[config.mk]
export PLATFORM = asap7
export DESIGN_NAME = clk_div_ratio_ctrl_flat
export DESIGN_NICKNAME = d
export VERILOG_FILES = /design/src/rtl/clk_div_ratio_ctrl_pkg.sv /design/src/rtl/clk_div_ratio_ctrl_if.sv /design/src/rtl/clk_div_ratio_ctrl_ratio_phase_cnt.sv /design/src/rtl/clk_div_ratio_ctrl.sv /design/src/flat_wrapper.sv
export SDC_FILE = /design/constraint.sdc
export NUM_CORES = 1
export LEC_CHECK = 0
export BUFFER_PORTS_ARGS = -buffer_cell BUFx2_ASAP7_75t_R
export CAP_MARGIN = 20
export CORE_MARGIN = 1
export CORE_UTILIZATION = 53
export CORNER = BC
export CTS_CLUSTER_DIAMETER = 15
export CTS_CLUSTER_SIZE = 14
export DETAILED_ROUTE_END_ITERATION = 10
export PLACE_DENSITY = 0.81
export REMOVE_ABC_BUFFERS = 1
export SYNTH_ARGS = -nofsm -noshare
export SYNTH_HDL_FRONTEND = slang
export SYNTH_SLANG_ARGS = --single-unit
[constraint.sdc]
# times in ps, capacitances in fF
create_clock -name clock -period 190 [get_ports clock]
set_input_delay 9.5 -clock clock [delete_from_list [all_inputs] [get_ports clock]]
set_output_delay 9.5 -clock clock [all_outputs]
set_load 1 [all_outputs]
[src/rtl/clk_div_ratio_ctrl_pkg.sv]
// Shared types and constants for the divider ratio controller.
// The controller FSM state and the smallest ratio the divider can produce.
package clk_div_ctrl_pkg;

   typedef enum logic {
      IDLE    = 1'b0,
      PENDING = 1'b1
   } ctrl_state_e;

   localparam int MIN_RATIO = 2;

endpackage

[src/rtl/clk_div_ratio_ctrl_if.sv]
// Request handshake and divider-facing outputs of the ratio controller.
// The master modport is the requester side; the slave modport is the controller.
interface clk_div_ratio_ctrl_if #(
   parameter int WIDTH = 3
) ();

   logic             req_valid;
   logic [WIDTH-1:0] req_ratio;
   logic             req_ready;
   logic [WIDTH-1:0] div_ratio;
   logic             period_start;
   logic             upd_done;
   logic             upd_err;

   modport master (
      output req_valid, req_ratio,
      input  req_ready, div_ratio, period_start, upd_done, upd_err
   );

   modport slave (
      input  req_valid, req_ratio,
      output req_ready, div_ratio, period_start, upd_done, upd_err
   );

endinterface

[src/rtl/clk_div_ratio_ctrl_ratio_phase_cnt.sv]
// Phase counter mirroring the divider's position within its output period.
// Counts 0..ratio-1, flags the last cycle, and can be forced to zero on a ratio change.
module ratio_phase_cnt #(
   parameter int WIDTH = 3
) (
   input  logic             clock,
   input  logic             reset,
   input  logic [WIDTH-1:0] ratio,
   input  logic             load_zero,
   output logic [WIDTH-1:0] phase,
   output logic             wrap
);

   logic [WIDTH-1:0] phase_cnt_q;
   logic [WIDTH-1:0] phase_cnt_d;

   // ratio is never below 2, so ratio-1 cannot underflow
   assign wrap  = (phase_cnt_q == (ratio - WIDTH'(1)));
   assign phase = phase_cnt_q;

   always_comb begin
      phase_cnt_d = phase_cnt_q + WIDTH'(1);
      if (load_zero || wrap) begin
         phase_cnt_d = '0;
      end
   end

   always_ff @(posedge clock) begin
      if (reset) begin
         phase_cnt_q <= '0;
      end else begin
         phase_cnt_q <= phase_cnt_d;
      end
   end

endmodule

[src/rtl/clk_div_ratio_ctrl.sv]
// Owns the divider's ratio bus: validates change requests and applies a legal
// change only at a period boundary, so the divider never sees a mid-period switch.
module clk_div_ratio_ctrl
   import clk_div_ctrl_pkg::*;
#(
   parameter int WIDTH         = 3,
   parameter int DEFAULT_RATIO = 2
) (
   input  logic                 clock,
   input  logic                 reset,
   clk_div_ratio_ctrl_if.slave  bus
);

   ctrl_state_e      state_q;
   ctrl_state_e      state_d;
   logic [WIDTH-1:0] div_ratio_q;
   logic [WIDTH-1:0] div_ratio_d;
   logic [WIDTH-1:0] pend_ratio_q;
   logic [WIDTH-1:0] pend_ratio_d;
   logic             req_ready_q;
   logic             req_ready_d;
   logic             upd_done_q;
   logic             upd_done_d;
   logic             upd_err_q;
   logic             upd_err_d;

   logic             accept;
   logic             load_zero;
   logic [WIDTH-1:0] phase;
   logic             wrap;

   ratio_phase_cnt #(
      .WIDTH (WIDTH)
   ) u_phase_cnt (
      .clock     (clock),
      .reset     (reset),
      .ratio     (div_ratio_q),
      .load_zero (load_zero),
      .phase     (phase),
      .wrap      (wrap)
   );

   assign accept = bus.req_valid && req_ready_q;

   always_comb begin
      state_d      = state_q;
      div_ratio_d  = div_ratio_q;
      pend_ratio_d = pend_ratio_q;
      upd_done_d   = 1'b0;
      upd_err_d    = 1'b0;
      load_zero    = 1'b0;
      case (state_q)
         IDLE: begin
            // A wrap coinciding with acceptance is not used; the change waits a full period
            if (accept) begin
               if (bus.req_ratio < WIDTH'(MIN_RATIO)) begin
                  upd_err_d = 1'b1;
               end else if (bus.req_ratio == div_ratio_q) begin
                  upd_done_d = 1'b1;
               end else begin
                  pend_ratio_d = bus.req_ratio;
                  state_d      = PENDING;
               end
            end
         end
         PENDING: begin
            if (wrap) begin
               div_ratio_d = pend_ratio_q;
               load_zero   = 1'b1;
               upd_done_d  = 1'b1;
               state_d     = IDLE;
            end
         end
         default: begin
            state_d = IDLE;
         end
      endcase
      req_ready_d = (state_d == IDLE);
   end

   always_ff @(posedge clock) begin
      if (reset) begin
         state_q      <= IDLE;
         div_ratio_q  <= WIDTH'(DEFAULT_RATIO);
         pend_ratio_q <= '0;
         req_ready_q  <= 1'b1;
         upd_done_q   <= 1'b0;
         upd_err_q    <= 1'b0;
      end else begin
         state_q      <= state_d;
         div_ratio_q  <= div_ratio_d;
         pend_ratio_q <= pend_ratio_d;
         req_ready_q  <= req_ready_d;
         upd_done_q   <= upd_done_d;
         upd_err_q    <= upd_err_d;
      end
   end

   assign bus.req_ready    = req_ready_q;
   assign bus.div_ratio    = div_ratio_q;
   assign bus.period_start = (phase == '0);
   assign bus.upd_done     = upd_done_q;
   assign bus.upd_err      = upd_err_q;

endmodule

[src/flat_wrapper.sv]
// flat-port wrapper written by rule: the top's interface ports become plain ports
module clk_div_ratio_ctrl_flat import clk_div_ctrl_pkg::*;
#(
   parameter int WIDTH         = 3,
   parameter int DEFAULT_RATIO = 2
)
  (clock, reset, bus_req_valid, bus_req_ratio, bus_req_ready, bus_div_ratio, bus_period_start, bus_upd_done, bus_upd_err);
  clk_div_ratio_ctrl_if #(.WIDTH(WIDTH)) bus_i ();
  input  logic clock;
  input  logic reset;
  input wire logic [$bits(bus_i.req_valid)-1:0] bus_req_valid;
  input wire logic [$bits(bus_i.req_ratio)-1:0] bus_req_ratio;
  output wire logic [$bits(bus_i.req_ready)-1:0] bus_req_ready;
  output wire logic [$bits(bus_i.div_ratio)-1:0] bus_div_ratio;
  output wire logic [$bits(bus_i.period_start)-1:0] bus_period_start;
  output wire logic [$bits(bus_i.upd_done)-1:0] bus_upd_done;
  output wire logic [$bits(bus_i.upd_err)-1:0] bus_upd_err;
  assign bus_i.req_valid = bus_req_valid;
  assign bus_i.req_ratio = bus_req_ratio;
  assign bus_req_ready = bus_i.req_ready;
  assign bus_div_ratio = bus_i.div_ratio;
  assign bus_period_start = bus_i.period_start;
  assign bus_upd_done = bus_i.upd_done;
  assign bus_upd_err = bus_i.upd_err;
  clk_div_ratio_ctrl #(.WIDTH(WIDTH), .DEFAULT_RATIO(DEFAULT_RATIO)) u_core (.clock(clock), .reset(reset), .bus(bus_i));
endmodule
==> flow_metrics.env, run 1 <==
export IMPL_run_status="complete, no violations"
export IMPL_synthMostInstantiatedCell="INVx1"
export IMPL_h_tree_depth=1
export IMPL_drtIter0Drc=3
export IMPL_synthFlopType="DFFHQNx1"
export IMPL_routedWlPerCell_um=1.22
export IMPL_layout_min_cycle_time_ps=172
export IMPL_clock_latency_ps=31
export IMPL_die_w_um=6.22
export IMPL_cts_sinks=13
export IMPL_finalMaxSlewViolations=0
export IMPL_worst_pin_slew_ps=45.5
export IMPL_holdPathStages=3
export IMPL_fmax_ghz=5.82
export IMPL_finalCritPeriodShare_pct=90.5
export IMPL_initial_core_util_pct=55.9
export IMPL_synth_warnings=1
export IMPL_clk_pin_slew_ps=18
export IMPL_place_congestion=0.479
export IMPL_min_delay_path_class="primary input to flip-flop"
export IMPL_critPathCaptureType="flip-flop"
export IMPL_dp_hpwl_um=115
export IMPL_yosysSeqAreaShare_pct=40.2
export IMPL_grt_setup_unrepaired="no"
export IMPL_numCtsBuffers=3
export IMPL_skew_ps=1.60
export IMPL_syn_area_um2=9.42
export IMPL_slew_headroom_pct=85.8
export IMPL_syn_avg_cell_area_um2=0.127
export IMPL_drtAntennaViolNets=0
export IMPL_ys_ff_latch=13
export IMPL_grt_pass1_wl_um=253
export IMPL_fin_area_um2=11.5
export IMPL_ys_types=18
export IMPL_start_kind="flip-flop"
export IMPL_crit_required_ps=222
export IMPL_worst_path_max_fanout=8
export IMPL_grt_pass1_vias=633
export IMPL_coreArea_um2=16.8
export IMPL_grt_total_usage_pct=5.69
export IMPL_yosys_top_cells_area="DFFHQNx1 40%, INVx1 7.4%, OA211x2 6.2%"
export IMPL_dr_pass1_iters=4
export IMPL_ctsRootBufferMaster="BUFx2"
export IMPL_vias=628
export IMPL_fin_nets=98
export IMPL_crit_arrival_ps=204
export IMPL_boundaryPins=13
export IMPL_n_antenna_cell=0
export IMPL_leakagePower_nw=7.37
export IMPL_max_cap_violations=0
export IMPL_viasPerCell=5.19
export IMPL_tns_ps=0
export IMPL_p_per_area_nw_per_um2=36300
export IMPL_drt_total_wl_um=148
export IMPL_grt_ovfl_total=0
export IMPL_yosys_area_top_type="DFFHQNx1"
export IMPL_die_h_um=6.22
export IMPL_setup_viol=0
export IMPL_hold_viol=0
export IMPL_syn2layout_area_growth_pct=21.8
export IMPL_cts_setup_buffers=0
export IMPL_yosysTopAreaCellShare_pct=40.2
export IMPL_ys_async_sr_fraction_pct=0
export IMPL_grt_max_degree=11
export IMPL_dieArea_um2=38.6
export IMPL_num_rows=15
export IMPL_reg2reg_depth=5
export IMPL_setup_worst_path_class="flip-flop to flip-flop"
export IMPL_synthCells=74
export IMPL_hold_slack_ps=0.181
export IMPL_drc=0
export IMPL_utilization_pct=68.1
export IMPL_port_buffers=12
export IMPL_netlist_top_cells_count="16 x INVx1, 13 x DFFHQNx1, 6 x OR2x2, 6 x OR3x1"
export IMPL_cts_tree="built"
export IMPL_clockBufferDepth=2
export IMPL_vdd_drop_max_mv=12.2
export IMPL_drive_above_1_share_pct=41.8
export IMPL_placed_cell_area_um2=11.1
critical path, stage by stage, from the launching register on:
cell and delay, ps:
DFFHQNx1 54, XOR2x1 25, OR3x1 23, AO31x2 22, OR3x1 22, OA211x2 25
what timing repair did:
action	in CTS	in global routing
hold endpoints to repair	3	0
hold buffers	1	0
resized for setup	0	0
cell type report:
| cell class | count | area, µm² |
|---|---|---|
| timing repair buffer | 14 | 1.04 |
| fill | 83 | 5.37 |
| inverter | 16 | 0.700 |
| sequential | 13 | 3.79 |
| clock buffer | 4 | 0.292 |
| tap | 30 | 0.875 |
| multi-input combinational | 44 | 4.78 |
through the flow:
| stage | cells | setup slack [ps] | total power (W) |
|---|---|---|---|
| 5_1_grt | 121 | 14.1 | 0.000431 |
| 3_3_place_gp | 116 | 12.2 | 0.000356 |
| 3_5_place_dp | 116 | 12.4 | 0.000358 |
| 6_report | 121 | 18.0 | 0.000417 |
| 4_1_cts | 121 | 18.6 | 0.000418 |
| 2_1_floorplan | 73 | 15.9 | 0.000323 |
report_power, final:
group	switching, W	internal, W
Clock	0.0000343	0.0000280
Combinational	0.0000774	0.000100
Sequential	0.0000304	0.000146
Total	0.000142	0.000274
metal layers:
layer / vias up / wire length (µm) / GRT usage [%]
M7: - / 0 / 0
M6: 0 / 0 / 0
M5: 0 / 12 / 5.04
M4: 13 / 15 / 1.99
M3: 35 / 68 / 10.4
M2: 309 / 52 / 10.9
M1: 271 / - / -
cells by family (layout without fill, tap and decap cells):
| group | count (synthesis) | count (layout) | synth area share (%) |
|---|---|---|---|
| compound gates | 10 | 10 | 13.2 |
| buf+inv | 17 | 34 | 8.98 |
| xor+xnor | 6 | 6 | 10.4 |
| simple gates | 28 | 28 | 27.2 |
| flops | 13 | 13 | 40.2 |
sequential cells by signal, indices dropped and copies added, names as in the netlist:
signal / cells
u_core.bus.div_ratio: 3
u_core.bus.req_ready: 1
u_core.bus.upd_done: 1
u_core.bus.upd_err: 1
u_core.pend_ratio_q: 3
u_core.state_q: 1
u_core.u_phase_cnt.phase: 3
worst paths after layout:
check | from | to | slack [ps]
setup reg to reg | u_core.u_phase_cnt.phase[1] | u_core.bus.div_ratio[2] | 18
hold / removal | reset | u_core.state_q | 0.2
hold reg to reg | u_core.pend_ratio_q[2] | u_core.pend_ratio_q[2] | 51
setup / recovery | u_core.u_phase_cnt.phase[1] | u_core.bus.div_ratio[2] | 18
placed cells by master, fill, tap and decap left out:
cell type,n
OA21x2,3
BUFx3,1
AND4x1,1
INVx1,16
OR3x1,6
NAND3x1,1
OR4x1,2
XOR2x1,1
XNOR2x2,3
OR2x2,6
DFFHQNx1,13
NOR2x1,3
AO31x2,1
BUFx2,17
AND3x1,5
AOI21x1,1
OA211x2,5
XOR2x2,2
NAND2x1,4
Note: power is estimated with default switching activity, not from simulation.
==> inputs of run 2 (changes only) <==
Settings changed: REMOVE_ABC_BUFFERS 1 to default.
==> flow_metrics.env, run 2 (same netlist as run 1, synthesis figures left out) <==
export IMPL_run_status="complete, no violations"
export IMPL_drtIter0Drc=15
export IMPL_utilization_pct=68.1
export IMPL_p_clk_share_pct=14.8
export IMPL_finalMaxSlewViolations=0
export IMPL_cpMostUsedCell="OR3x1"
export IMPL_holdPathStages=3
export IMPL_grt_max_degree=11
export IMPL_p_per_area_nw_per_um2=36300
export IMPL_leakagePower_nw=7.37
export IMPL_p_int_w=0.000275
export IMPL_slew_headroom_pct=85.2
export IMPL_rrSetupSlack_ps=18
export IMPL_numCtsBuffers=3
export IMPL_hold_viol=0
export IMPL_viasPerCell=5.39
export IMPL_cp_cell_sequence="XOR2x1 > OR3x1 > AO31x2 > OR3x1 > OA211x2"
export IMPL_worst_path_max_fanout=8
export IMPL_holdPathEnd="u_core.state_q"
export IMPL_setup_viol=0
export IMPL_cts_setup_buffers=0
export IMPL_placed_cell_area_um2=11.1
export IMPL_setup_worst_path_class="flip-flop to flip-flop"
export IMPL_drtAntennaViolNets=0
export IMPL_fin_ws_ps=17.5
export IMPL_die_h_um=6.22
export IMPL_reg2reg_depth=5
export IMPL_r2r_start="u_core.u_phase_cnt.phase[1]"
export IMPL_ctsResizeCount=0
export IMPL_dr_pass1_iters=2
export IMPL_final_cell_mix="17 x BUFx2, 16 x INVx1, 13 x DFFHQNx1, 6 x OR3x1, 6 x OR2x2"
export IMPL_port_buffers=12
export IMPL_skew_ps=1.92
export IMPL_syn2layout_area_growth_pct=21.8
export IMPL_layout_min_cycle_time_ps=172
export IMPL_grt_pass1_vias=654
export IMPL_h_tree_depth=1
export IMPL_grt_ovfl_total=0
export IMPL_dp_slack_ps=11.9
export IMPL_p_sw_w=0.000142
export IMPL_cts_sinks=13
export IMPL_critPathCaptureType="flip-flop"
export IMPL_fin_area_um2=11.5
export IMPL_syn_nets=80
export IMPL_vias=652
export IMPL_tns_ps=0
export IMPL_min_from="reset"
export IMPL_cpLargestDelayFamily="flip-flops"
export IMPL_dieArea_um2=38.6
export IMPL_ctsRootBufferMaster="BUFx2"
export IMPL_grt_pass1_wl_um=262
export IMPL_coreArea_um2=16.8
export IMPL_min_delay_path_class="primary input to flip-flop"
export IMPL_cp_slowest_cell="DFFHQNx1"
export IMPL_total_power_w=0.000417
export IMPL_start_kind="flip-flop"
export IMPL_fin_nets=98
export IMPL_clock_latency_ps=31
export IMPL_grt_setup_unrepaired="no"
export IMPL_die_w_um=6.22
export IMPL_crit_required_ps=221
export IMPL_routedWlPerCell_um=1.21
export IMPL_drt_total_wl_um=147
export IMPL_cts_tree="built"
export IMPL_vdd_drop_max_mv=9.03
export IMPL_max_cap_violations=0
export IMPL_p_seq_share_pct=42.4
export IMPL_drive_above_1_share_pct=41.8
export IMPL_final_common_cell="BUFx2"
export IMPL_crit_buf_inv=0
export IMPL_worst_pin_slew_ps=47.5
export IMPL_hold_buffers=1
export IMPL_clk_pin_slew_ps=18
export IMPL_grt_total_usage_pct=5.72
export IMPL_finalCritPeriodShare_pct=90.8
export IMPL_initial_core_util_pct=55.9
export IMPL_boundaryPins=13
export IMPL_power_frac_comb_pct=42.7
export IMPL_num_rows=15
export IMPL_place_congestion=0.479
export IMPL_sw_frac_of_total_pct=34.1
export IMPL_clockBufferDepth=2
export IMPL_reg2reg_to="u_core.bus.div_ratio[2]"
export IMPL_cpPeakStageDelay_ps=53
export IMPL_fmax_ghz=5.80
export IMPL_drc=0
export IMPL_n_antenna_cell=0
export IMPL_dp_hpwl_um=118
export IMPL_crit_arrival_ps=204
## run 2: worst register-to-register path, stage by stage (launching register included)
cell and delay (ps):
DFFHQNx1 53, XOR2x1 25, OR3x1 23, AO31x2 23, OR3x1 23, OA211x2 26
## run 2: worst max-delay path by stage
stage	endpoint	cells past startpoint	start	slack [ps]
final	u_core.bus.div_ratio[2]	5	u_core.u_phase_cnt.phase[1]	18
after global routing	u_core.pend_ratio_q[2]	5	u_core.bus.div_ratio[1]	13
after CTS	u_core.bus.div_ratio[2]	5	u_core.u_phase_cnt.phase[1]	19
after detailed placement	u_core.bus.div_ratio[2]	5	u_core.u_phase_cnt.phase[1]	12
after global placement	u_core.bus.div_ratio[2]	5	u_core.u_phase_cnt.phase[1]	12
after floorplan	u_core.bus.div_ratio[0]	5	u_core.u_phase_cnt.phase[1]	19
## run 2: metal layers
metal | share of wire, % | up-vias | wire length [µm] | track usage (%)
M4 | 6.1 | 14 | 9 | 1.17
M7 | 0 | - | 0 | 0
M3 | 47 | 31 | 69 | 11.2
M1 | - | 270 | - | -
M5 | 6.8 | 0 | 10 | 4.32
M6 | 0 | 0 | 0 | 0
M2 | 39 | 337 | 57 | 11.4
## run 2: cell type report
cell class | count | area (µm²)
repair buffers | 14 | 1.04
fillers | 113 | 5.37
multi-input cells | 44 | 4.78
flip-flops and latches | 13 | 3.79
well taps | 30 | 0.875
inverters | 16 | 0.700
clock buffers | 4 | 0.292
## run 2: stage by stage
| stage | hold slack (ps) | std cells |
|---|---|---|
| 2_1_floorplan | 5.89 | 74 |
| 3_3_place_gp | 24.1 | 116 |
| 3_5_place_dp | 23.7 | 116 |
| 4_1_cts | 0.738 | 121 |
| 5_1_grt | 1.59 | 121 |
| 6_report | 0.808 | 121 |
## run 2: power groups by stage
stage               combinational (W)   clock, W  sequential (W)
finish                       0.000178  0.0000618        0.000177
global route                 0.000187  0.0000646        0.000179
CTS                          0.000179  0.0000619        0.000177
detailed placement           0.000178          0        0.000181
global placement             0.000176          0        0.000181
floorplan                    0.000151          0        0.000176
==> inputs of run 3 (changes only) <==
Settings changed: ABC_AREA from default to 1, CORE_UTILIZATION 53 to 55, PLACE_DENSITY 0.81 to 0.83.
==> flow_metrics.env, run 3 <==
export IMPL_run_status="complete, no violations"
export IMPL_fin_nets=110
export IMPL_synthCells=83
export IMPL_regArea_um2=3.79
export IMPL_fin_area_um2=13.6
export IMPL_yosysSeqAreaShare_pct=33.7
export IMPL_min_from="reset"
export IMPL_port_buffers=12
export IMPL_ys_types=20
export IMPL_drtAntennaViolNets=0
export IMPL_ctsResizeCount=0
export IMPL_finalCritPeriodShare_pct=84.7
export IMPL_final_common_cell="BUFx2"
export IMPL_leakagePower_nw=8.50
export IMPL_reg2reg_to="u_core.state_q"
export IMPL_min_delay_path_class="primary input to flip-flop"
export IMPL_syn2layout_area_growth_pct=20.9
export IMPL_dp_hpwl_um=131
export IMPL_ctsRootBufferMaster="BUFx2"
export IMPL_drc=0
export IMPL_boundaryPins=13
export IMPL_hold_slack_ps=2.43
export IMPL_reg2reg_depth=7
export IMPL_slew_headroom_pct=84.4
export IMPL_cts_sinks=13
export IMPL_setup_viol=0
export IMPL_dieArea_um2=42.5
export IMPL_synthMostInstantiatedCell="DFFHQNx1"
export IMPL_critPathCaptureType="flip-flop"
export IMPL_synthFlopType="DFFHQNx1"
export IMPL_start_kind="flip-flop"
export IMPL_grt_total_usage_pct=5.05
export IMPL_place_congestion=0.506
export IMPL_clockBufferDepth=2
export IMPL_clock_latency_ps=30
export IMPL_routedWlPerCell_um=1.14
export IMPL_worst_pin_slew_ps=49.8
export IMPL_numCtsBuffers=3
export IMPL_num_fill_cells=93
export IMPL_h_tree_depth=1
export IMPL_skew_ps=1.89
export IMPL_cp_slowest_cell="DFFHQNx1"
export IMPL_grt_ovfl_total=0
export IMPL_finalMaxSlewViolations=0
export IMPL_synth_warnings=1
export IMPL_grt_max_degree=8
export IMPL_vias=683
export IMPL_crit_required_ps=209
export IMPL_drt_total_wl_um=154
export IMPL_die_w_um=6.52
export IMPL_vdd_drop_max_mv=7.17
export IMPL_coreArea_um2=19.4
export IMPL_multi_input_area_um2=6.56
export IMPL_netlist_top_cells_count="13 x DFFHQNx1, 12 x INVx1, 8 x AOI21x1"
export IMPL_initial_core_util_pct=58.1
export IMPL_grt_pass1_vias=688
export IMPL_grt_setup_unrepaired="no"
export IMPL_ys_ff_latch=13
export IMPL_syn_nets=89
export IMPL_hold_viol=0
export IMPL_dr_pass1_iters=2
export IMPL_yosysTopAreaCellShare_pct=33.7
export IMPL_holdPathStages=3
export IMPL_layout_min_cycle_time_ps=161
export IMPL_hold_buffers=5
export IMPL_placed_cell_area_um2=12.9
export IMPL_drive_above_1_share_pct=39.8
export IMPL_ys_async_sr_fraction_pct=0
export IMPL_syn_area_um2=11.3
export IMPL_syn_avg_cell_area_um2=0.136
export IMPL_cts_setup_buffers=0
export IMPL_drt_m2_wl_um=59
export IMPL_cp_cell_sequence="INVx2 > NOR2x1 > NAND2x2 > NAND2x2 > NAND2x2 > NAND2x2 > AOI21x1"
export IMPL_wl_m3_um=79
export IMPL_wl_m4_um=10
export IMPL_cpMostUsedCell="NAND2x2"
export IMPL_r2r_start="u_core.u_phase_cnt.phase[0]"
export IMPL_crit_arrival_ps=180
export IMPL_cts_tree="built"
export IMPL_tns_ps=0
export IMPL_worst_path_max_fanout=5
export IMPL_n_antenna_cell=0
export IMPL_clk_pin_slew_ps=17
export IMPL_fmax_ghz=6.22
export IMPL_cpPeakStageDelay_ps=55
export IMPL_dp_slack_ps=26.5
export IMPL_num_rows=16
export IMPL_viasPerCell=5.06
export IMPL_yosys_area_top_type="DFFHQNx1"
export IMPL_grt_pass1_wl_um=270
export IMPL_final_cell_mix="21 x BUFx2, 13 x DFFHQNx1, 12 x INVx1, 8 x AOI21x1, 7 x NAND2x2"
export IMPL_die_h_um=6.52
export IMPL_fin_ws_ps=29.1
export IMPL_max_cap_violations=0
export IMPL_rrSetupSlack_ps=29
export IMPL_yosys_top_cells_area="DFFHQNx1 34%, NAND2x2 9.1%, AOI21x1 8.3%"
export IMPL_holdPathEnd="u_core.bus.div_ratio[2]"
export IMPL_setup_worst_path_class="flip-flop to flip-flop"
export IMPL_drtIter0Drc=21
export IMPL_p_per_area_nw_per_um2=22700
## run 3: cell types whose count changed after synthesis, moves of 3 or more
cell	delta
AOI21x1	+7
NAND2x2	+7
OR2x2	-6
OR3x1	-6
OA211x2	-5
OAI21x1	+5
INVx1	-4
NAND3x1	+3
NOR2x1	+3
OA21x2	-3
XOR2x2	+3
## run 3: cell type report
class / instances / area share, %
Timing Repair Buffer: 17 / 9.11
Tap cell: 32 / 6.86
Clock buffer: 4 / 2.14
Inverter: 16 / 5.79
Multi-Input combinational cell: 53 / 48.2
Sequential cell: 13 / 27.9
## run 3: kinds of logic (layout without fill, tap and decap cells)
logic type,count (synthesis),count (layout),synth area share (%)
compound gates,13,13,13.5
xor+xnor,9,9,13.2
flops,13,13,33.7
buf+inv,17,37,8.03
simple gates,31,31,31.6
## run 3: power breakdown
part | internal (W) | switching, W | total (W)
combinational | 0.0000479 | 0.0000647 | 0.000113
clock | 0.0000280 | 0.0000335 | 0.0000616
sequential | 0.000120 | 0.0000152 | 0.000135
## run 3: worst max-delay path, delay by kind of cell, from the launching register on
family / cells / cell delay [ps]
and+or+nand+nor: 5 / 65
buffers and inverters: 1 / 14
DFF: 1 / 55
AOI/OAI and AO/OA: 1 / 14
## run 3: how the worst max path moves through the flow
stage                     cells past startpoint                   end                        start  slack [ps]
after global routing                          7        u_core.state_q  u_core.u_phase_cnt.phase[0]          24
after global placement                        6  u_core.bus.req_ready      u_core.bus.div_ratio[0]          28
final                                         7        u_core.state_q  u_core.u_phase_cnt.phase[0]          29
after floorplan                               6  u_core.bus.req_ready      u_core.bus.div_ratio[1]          32
after detailed placement                      6  u_core.bus.req_ready      u_core.bus.div_ratio[1]          27
after CTS                                     7        u_core.state_q  u_core.u_phase_cnt.phase[0]          31
## run 3: metrics by stage
step                      power [W]  utilization, %  instances
after floorplan            0.000234               -         83
after global placement     0.000248            66.9        126
after detailed placement   0.000250            66.9        126
after CTS                  0.000311            70.3        135
after global routing       0.000319            70.3        135
final                      0.000309            70.3        135
## run 3: metal layers
layer	part of all wire [%]	GRT usage (%)
M5	3.2	1.33
M4	6.5	2.50
M6	0	0
M3	51	10.1
M7	0	0
M2	38	10.6
